$ cat src/rtl/bxu_pkg.sv
// Shared BXU definitions: datapath op codes, opcodes,
// instruction field positions and sequencer state encoding.
package bxu_pkg;

  localparam logic [1:0] DATA_NOP = 2'd0;
  localparam logic [1:0] DATA_MOD = 2'd1;
  localparam logic [1:0] DATA_SET = 2'd2;
  localparam logic [1:0] DATA_GET = 2'd3;

  localparam logic [3:0] OPC_MOD = 4'd1;
  localparam logic [3:0] OPC_SET = 4'd2;
  localparam logic [3:0] OPC_GET = 4'd3;
  localparam logic [3:0] OPC_PUT = 4'd4;

  localparam int F_PN     = 15;
  localparam int F_MEM    = 13;
  localparam int F_LH     = 12;
  localparam int F_IMM_HI = 11;
  localparam int F_IMM_LO = 4;

  typedef enum logic [3:0] {
    S_IDLE,
    S_RD,
    S_RDW,
    S_WAIT_IN,
    S_EXEC,
    S_WB,
    S_WR,
    S_OUT,
    S_DONE
  } state_t;

  function automatic logic [1:0] data_op(
    input logic [3:0] opc
  );
    logic [1:0] r;
    r = DATA_NOP;
    case (opc)
      OPC_MOD: r = DATA_MOD;
      OPC_SET: r = DATA_SET;
      OPC_GET: r = DATA_GET;
      default: r = DATA_NOP;
    endcase
    return r;
  endfunction

endpackage

$ cat src/rtl/op_data_ctrl.sv
// BXU data-cell sequencer: decode, cell fetch, input wait, exec/write-back.
// OP_DATA_CTRL_TIMEOUT_EN adds a wait timeout with a sticky err flag.
module op_data_ctrl
  import bxu_pkg::*;
#(
  parameter int DATA_BITWIDTH  = 8,
  parameter int CODE_BITWIDTH  = 16,
  parameter int TIMEOUT_CYCLES = 1024
) (
  input  logic                     clk,
  input  logic                     rst_n,
  input  logic                     inst_valid,
  output logic                     inst_ready,
  input  logic [CODE_BITWIDTH-1:0] inst_code,
  output logic                     mem_rd_en,
  input  logic                     mem_rd_valid,
  input  logic [DATA_BITWIDTH-1:0] mem_rd_data,
  input  logic                     in_valid,
  output logic                     in_ready,
  input  logic [DATA_BITWIDTH-1:0] in_data,
  output logic                     out_valid,
  input  logic                     out_ready,
  output logic [DATA_BITWIDTH-1:0] out_data,
  output logic [1:0]               flag_op_data,
  output logic                     flag_op_data_wr,
  output logic [CODE_BITWIDTH-1:0] op_code,
  output logic [DATA_BITWIDTH-1:0] op_data,
  output logic [DATA_BITWIDTH-1:0] op_in,
  output logic                     busy,
  output logic                     done,
  output logic                     err
);

  state_t     state;
  logic [3:0] opc;
  logic [3:0] new_opc;
  logic       is_put;
  logic       tmo;

  assign opc        = op_code[3:0];
  assign new_opc    = inst_code[3:0];
  assign is_put     = (opc == OPC_PUT);
  assign inst_ready = (state == S_IDLE);
  assign busy       = (state != S_IDLE);
  assign in_ready   = (state == S_WAIT_IN) && in_valid;

`ifdef OP_DATA_CTRL_TIMEOUT_EN
  localparam int TW = (TIMEOUT_CYCLES > 2) ? $clog2(TIMEOUT_CYCLES) : 1;

  logic [TW-1:0] to_cnt;
  logic          in_wait;

  assign in_wait = (state == S_WAIT_IN) || (state == S_RDW);
  assign tmo = (to_cnt == TW'(TIMEOUT_CYCLES - 1))
    && (((state == S_WAIT_IN) && !in_valid)
    || ((state == S_RDW) && !mem_rd_valid));

  always_ff @(posedge clk or negedge rst_n) begin
    if (!rst_n) begin
      to_cnt <= '0;
      err    <= 1'b0;
    end else begin
      to_cnt <= in_wait ? to_cnt + 1'b1 : '0;
      if (tmo) err <= 1'b1;
    end
  end
`else
  assign tmo = 1'b0;
  assign err = 1'b0;
`endif

  always_ff @(posedge clk or negedge rst_n) begin
    if (!rst_n) begin
      state           <= S_IDLE;
      op_code         <= '0;
      op_data         <= '0;
      op_in           <= '0;
      out_data        <= '0;
      out_valid       <= 1'b0;
      mem_rd_en       <= 1'b0;
      flag_op_data    <= DATA_NOP;
      flag_op_data_wr <= 1'b0;
      done            <= 1'b0;
    end else begin
      unique case (state)
        S_IDLE: begin
          if (inst_valid) begin
            op_code <= inst_code;
            unique case (1'b1)
              (new_opc == OPC_MOD),
              (new_opc == OPC_PUT),
              (new_opc == OPC_SET && inst_code[F_MEM]): begin
                state     <= S_RD;
                mem_rd_en <= 1'b1;
              end
              (new_opc == OPC_SET && !inst_code[F_MEM]): begin
                state        <= S_EXEC;
                flag_op_data <= DATA_SET;
              end
              (new_opc == OPC_GET): state <= S_WAIT_IN;
              default: begin
                state <= S_DONE;
                done  <= 1'b1;
              end
            endcase
          end
        end
        S_RD: begin
          mem_rd_en <= 1'b0;
          if (mem_rd_valid) begin
            op_data <= mem_rd_data;
            if (is_put) begin
              state     <= S_OUT;
              out_valid <= 1'b1;
              out_data  <= mem_rd_data;
            end else begin
              state        <= S_EXEC;
              flag_op_data <= data_op(opc);
            end
          end else begin
            state <= S_RDW;
          end
        end
        S_RDW: begin
          if (mem_rd_valid) begin
            op_data <= mem_rd_data;
            if (is_put) begin
              state     <= S_OUT;
              out_valid <= 1'b1;
              out_data  <= mem_rd_data;
            end else begin
              state        <= S_EXEC;
              flag_op_data <= data_op(opc);
            end
          end else if (tmo) begin
            state <= S_DONE;
            done  <= 1'b1;
          end
        end
        S_WAIT_IN: begin
          if (in_valid) begin
            op_in        <= in_data;
            state        <= S_EXEC;
            flag_op_data <= DATA_GET;
          end else if (tmo) begin
            state <= S_DONE;
            done  <= 1'b1;
          end
        end
        S_EXEC: begin
          state           <= S_WB;
          flag_op_data    <= DATA_NOP;
          flag_op_data_wr <= 1'b1;
        end
        S_WB: begin
          state           <= S_WR;
          flag_op_data_wr <= 1'b0;
        end
        S_WR: begin
          state <= S_DONE;
          done  <= 1'b1;
        end
        S_OUT: begin
          if (out_ready) begin
            state     <= S_DONE;
            out_valid <= 1'b0;
            done      <= 1'b1;
          end
        end
        S_DONE: begin
          state <= S_IDLE;
          done  <= 1'b0;
        end
        default: state <= S_IDLE;
      endcase
    end
  end

endmodule

$ cat config.mk
export PLATFORM = asap7
export DESIGN_NAME = op_data_ctrl
export DESIGN_NICKNAME = d
export VERILOG_FILES = /design/src/rtl/bxu_pkg.sv /design/src/rtl/op_data_ctrl.sv
export SDC_FILE = /design/constraint.sdc
export NUM_CORES = 1
export LEC_CHECK = 0
export ABC_AREA = 1
export BUFFER_PORTS_ARGS = -buffer_cell BUFx4_ASAP7_75t_R
export CAP_MARGIN = 20
export CELL_PAD_IN_SITES_DETAIL_PLACEMENT = 0
export CELL_PAD_IN_SITES_GLOBAL_PLACEMENT = 2
export CORE_MARGIN = 0.5
export CORE_UTILIZATION = 32
export CORNER = BC
export CTS_CLUSTER_SIZE = 28
export DETAILED_ROUTE_END_ITERATION = 6
export PLACE_DENSITY = 0.88
export SLEW_MARGIN = 20
export SYNTH_ARGS = -nofsm -noshare
export SYNTH_HDL_FRONTEND = slang
export SYNTH_SLANG_ARGS = --single-unit
$ cat constraint.sdc
# times in ps, capacitances in fF
create_clock -name clk -period 370 [get_ports clk]
set_input_delay 37 -clock clk [delete_from_list [all_inputs] [get_ports clk]]
set_output_delay 37 -clock clk [all_outputs]
set_load 10 [all_outputs]
### Word-level counts from Yosys, hierarchy flattened

Cells that the tools add are included.

* bits in registers: 50
* bits in latches: 0
* memory bits (writable): 0
* ROM bits: 0
* bits of input ports: 38
* output and inout bits: 50
* word-level logic and storage cells: 86
* memories: 0

* $add $sub $neg: 0
* multiply operators: 0
* divide/modulo/power cells: 0
* order comparisons: 0
* eq/ne operators: 26
* shifts and indexed selects: 0
* multiplexer cells: 27
* bitwise logic cells: 0
* reduce and logical (&&, ||, !) cells: 23

Operators with widths (count)
* 4-bit case mux with 8 select lines: 1
* 4-bit by 2-bit == test with 1-bit output, second input constant: 6
* 4-bit by 3-bit == test with 1-bit output, second input constant: 6
* 4-bit 2-to-1 mux: 4
* 4-bit by 1-bit == test with 1-bit output, second input constant: 3
* 2-bit 2-to-1 mux: 6
* 2-bit != test, second input constant: 6
* 4-bit case mux with 3 select lines: 1
* 4-bit AND reduction: 3
* 4-bit nonzero test: 3
* 1-bit 2-to-1 mux: 8
* 2-bit by 1-bit != test with 1-bit output, second input constant: 4
* 2-bit case mux with 4 select lines: 1
* 1-bit case mux with 2 select lines: 3
* 2-bit case mux with 3 select lines: 1
* 2-bit AND reduction: 3
* 3-bit AND reduction: 2
* 6-bit AND reduction: 1
* 2-bit nonzero test: 3
* 5-bit OR reduction: 1
* 4-bit == test, second input constant: 1
* 4-bit logical NOT: 1
* 1-bit case mux with 4 select lines: 1
* 1-bit logical AND: 3
* 4 further kinds: 4

### Logic depth before layout (Yosys ltp)

* word-level depth: 6
* gate-level depth with buffers: 10
* gate-level depth less buffers: 8

### Least setup slack after synthesis

OpenSTA, ideal clock, no wires.

* kind: flip-flop to flip-flop
* from: register op_code[0]
* to: register out_data[4]
* library setup time: 14.6 ps
* data arrival time: 179.0 ps
* required time: 355.4 ps
* slack: 176.3 ps
* stages on the path, launching flop included: 10
* buffers on the path: 1
* clock period less this slack: 193.7 ps
* cell sequence: DFFASRHQNx1 INVx4 NOR2x2 NAND2x1 INVx1 NAND2x2 NOR2x2 BUFx6f NOR2x1 AO21x2

* cells in the longest elaborated chain, start to end: 2

Ends and longest elaborated chain
* start: declaration: RTL line op_data_ctrl.sv:26 `output logic [CODE_BITWIDTH-1:0] op_code,`
* start signal: assignment: RTL line op_data_ctrl.sv:88 `op_code <= inst_code;`
* 4-bit by 3-bit == test with 1-bit output: RTL line op_data_ctrl.sv:42 `assign is_put = (opc == OPC_PUT);`
* 3-bit AND reduction (no line)
* end signal: assignment: RTL line op_data_ctrl.sv:115 `out_data <= mem_rd_data;`
* end signal: assignment: RTL line op_data_ctrl.sv:130 `out_data <= mem_rd_data;`
* end: declaration: RTL line op_data_ctrl.sv:23 `output logic [DATA_BITWIDTH-1:0] out_data,`

No other way between the ends.
A chain may end at the register's enable or synchronous reset.

### Worst setup path in the final report

* from: register state[1]
* to: output in_ready

* cells in the longest elaborated chain, start to end: 2

Ends and longest elaborated chain
* start: declaration: RTL line op_data_ctrl.sv:34 `state_t state;`
* start signal: assignment: RTL line op_data_ctrl.sv:74 `state <= S_IDLE;`
* start signal: assignment: RTL line op_data_ctrl.sv:93 `state <= S_RD;`
* start signal: assignment: RTL line op_data_ctrl.sv:97 `state <= S_EXEC;`
* 4-bit by 2-bit == test with 1-bit output: RTL line op_data_ctrl.sv:45 `assign in_ready = (state == S_WAIT_IN) && in_valid;`
* 1-bit logical AND: RTL line op_data_ctrl.sv:45
* end: declaration: RTL line op_data_ctrl.sv:19 `output logic in_ready,`

No other way between the ends.

==> flow_summary.ini <==
[outcome]
outcome = finished, final reports clean

[layout]
final_area_um2 = 54.2
final_cells = 520
drive_above_1_share_pct = 28.5
final_net_count = 475
diodes = 0
syn_to_final_growth_pct = 31.9

[routing]
wl_m2_um = 318
wl_m3_um = 355
wl_per_cell_um = 1.49
drtIter0Drc = 41
wl_m4_um = 71
via_count = 2852
vias_per_cell = 5.48
routed_wl_um = 777
dr.pass1.iters = 3
drc = 0
postRouteAntennaNets = 0

[global_routing]
grt_start_max_net_pins = 51
gr-total-overflow = 0
grt_util_all_layers_pct = 6.73
first_global_vias = 2936
grt_first_pass_wirelength_um = 1330

[floorplanning]
dieArea_um2 = 152
coreArea_um2 = 125
start_util_pct = 32.9
row_count = 41
die_w_um = 12.3
ios = 88
die_h_um = 12.3

[power]
p_leak_nw = 26.1
ir_worst_vdd_uv = 10100
powerDensity_nw_per_um2 = 27800

[setup_path]
critPathKind = flip-flop to primary output
cp-end-kind = primary output
arrival_ps = 237
critical_path.cell_chain = NOR2x1, NAND2x2, NOR2x2, BUFx4
cp_slowest_cell = DFFASRHQNx1
worst_path_largest_cell_delay_ps = 70
crit_required_ps = 333
critPathBufInv = 1
cp_max_fo = 17
critPathTopFamily = simple AND/OR/NAND/NOR gates
start_kind = flip-flop

[yosys]
synth_top_area_cell = DFFASRHQNx1
synth_comb_area_leader = simple AND/OR/NAND/NOR gates
synth_cell_types = 25
synth_sequential_area_ratio_pct = 46.1
synth_compound_area_share_pct = 16.0
synthesis.area_um2 = 41.1
synth_fa_ha_area_share_pct = 0
avgSynthCellArea_um2 = 0.134
ys_ff_latch = 50
yosys.area.top_type_share_pct = 46.1
synth.yosys.warnings = 1
synth_area_leaders = DFFASRHQNx1 46%, AO21x1 8.7%, NOR2x1 7.2%, INVx1 6.7%, AND3x1 6.0%
syn-instance-count = 307
synth_xor_area_share_pct = 1.21
yosys.area_share.simple_pct = 25.8

[clock_network]
cts_resized = 0
ctsHoldBuffers = 0
postCtsSetupRepairBufs = 0
cts_buffers = 5
cts.sinks = 50
cts_tree = done
ctsLongestPathBuffers = 2
cts.clk_slew.worst_paths_ps = 21
clk_latency_ps = 44
cts-root-buf = BUFx4
htreeDepth = 2

[sta]
rsz0062_at_grt = false
setup_slack_ps = 96.5
fin_skew_ps = 2.58
slew_viol_final = 0
tightestPinTransition_ps = 98.5
slew_headroom_pct = 69.2
max_freq_mhz = 3660
fin_setup_tns_ps = 0
setup_violations = 0
period_minus_slack_ps = 274
hold_viol = 0
min_period_over_period_pct = 73.9

[placed_design]
placed_area_um2 = 53.1
place_ws_ps = 147
finalWeightedCongestion = 0.529
io_buffers = 86
dp_cells = 512
dp_hpwl_um = 604

[run]
cap_viol_max_count = 0

[worst_hold_path]
hold_path.class = input pin to async pin
[layout by cell type (no fill, tap or decap)]
cell type	instances
NAND3x1	8
DFFASRHQNx1	50
INVx1	63
XOR2x2	2
AOI21x1	10
NOR3x1	1
AO21x2	5
INVx4	1
XNOR2x1	1
BUFx4	91
BUFx8	1
OAI21x1	9
NAND2x2	8
AND2x2	5
NOR2x2	5
NOR2x1	34
CKINVDCx5p33	1
INVx2	4
INVx3	1
NAND2x1	16
OA21x2	1
TIEHIx1	50
AOI211x1	1
AO21x1	41
AND3x1	28
TIELOx1	1
[report_power, final]
group / leakage (nW) / total (mW) / internal [mW] / switching (mW)
clock: 0.676 / 0.118 / 0.0489 / 0.0689
combinational: 19.7 / 0.980 / 0.342 / 0.638
sequential: 5.77 / 0.410 / 0.342 / 0.0679
[final timing paths]
check                                             from  slack [ps]                          end  depth (start not counted)
max                               state[1]$_DFFE_PN0P_          96                     in_ready                          4
min                                              rst_n           3         op_in[0]$_DFFE_PN0P_                          1
max reg2reg                       state[1]$_DFFE_PN0P_         146  flag_op_data[0]$_DFFE_PN0P_                          7
min reg2reg                flag_op_data_wr$_DFFE_PN0P_          39  flag_op_data_wr$_DFFE_PN0P_                          1
max in group asynchronous                        rst_n         338       op_code[6]$_DFFE_PN0P_                          1
min in group clk                        mem_rd_data[0]           8      out_data[0]$_DFFE_PN0P_                          2
[flip-flops by register name, indices dropped and copies added (netlist names)]
name,cells
op_code,16
op_data,8
op_in,8
out_data,8
state,4
flag_op_data,2
done,1
flag_op_data_wr,1
mem_rd_en,1
out_valid,1
[kinds of logic (layout without fill, tap and decap cells)]
family / count (synthesis) / in the layout
DFF: 50 / 50
and+or+nand+nor: 105 / 105
buffers and inverters: 80 / 162
other: 2 / 51
xor gates and xnor gates: 3 / 3
AOI/OAI and AO/OA: 67 / 67
[Yosys cell counts]
master / instances
AND2x2: 5
AND3x1: 28
AO21x1: 41
AO21x2: 5
AOI211x1: 1
AOI21x1: 10
BUFx2: 5
BUFx3: 2
BUFx6f: 5
DFFASRHQNx1: 50
INVx1: 63
INVx2: 4
INVx4: 1
NAND2x1: 16
NAND2x2: 8
NAND3x1: 8
NOR2x1: 34
NOR2x2: 5
NOR3x1: 1
OA21x2: 1
OAI21x1: 9
TIEHIx1: 1
TIELOx1: 1
XNOR2x1: 1
XOR2x2: 2
[final cells by class]
| class | instances | area (µm²) |
|---|---|---|
| fillers | 657 | 70.7 |
| flip-flops and latches | 50 | 19.0 |
| multi-input cells | 175 | 17.7 |
| repair buffers | 86 | 8.78 |
| inverters | 68 | 3.08 |
| well taps | 82 | 2.39 |
| tie cells | 51 | 2.23 |
| clock buffers | 6 | 0.685 |
| clock inverters | 2 | 0.394 |
[per-layer routing]
| metal | global-route usage [%] | share of wire (%) | vias up |
|---|---|---|---|
| M7 | 0 | 0 | - |
| M6 | 0 | 0 | 0 |
| M5 | 1.99 | 4.1 | 0 |
| M4 | 2.86 | 9.1 | 45 |
| M3 | 12.6 | 46 | 156 |
| M2 | 15.8 | 41 | 1500 |
| M1 | - | - | 1151 |
[metrics by stage]
step	util (%)	hold slack, ps	power [mW]
after detailed placement	42.5	38.7	1.40
final	43.4	3.28	1.51
after CTS	43.4	6.30	1.52
after global placement	42.5	38.6	1.40
after global routing	43.4	3.91	1.56
after floorplan	-	20.1	1.19
[worst reg2reg max path: cells and delay by family (launching register included)]
kind                   cells  stage delay, ps
DFF                        1              70
buffers and inverters      2              41
and+or+nand+nor            3              63
AOI/OAI and AO/OA          2              38
No activity file was read; power rests on OpenSTA's default activity.
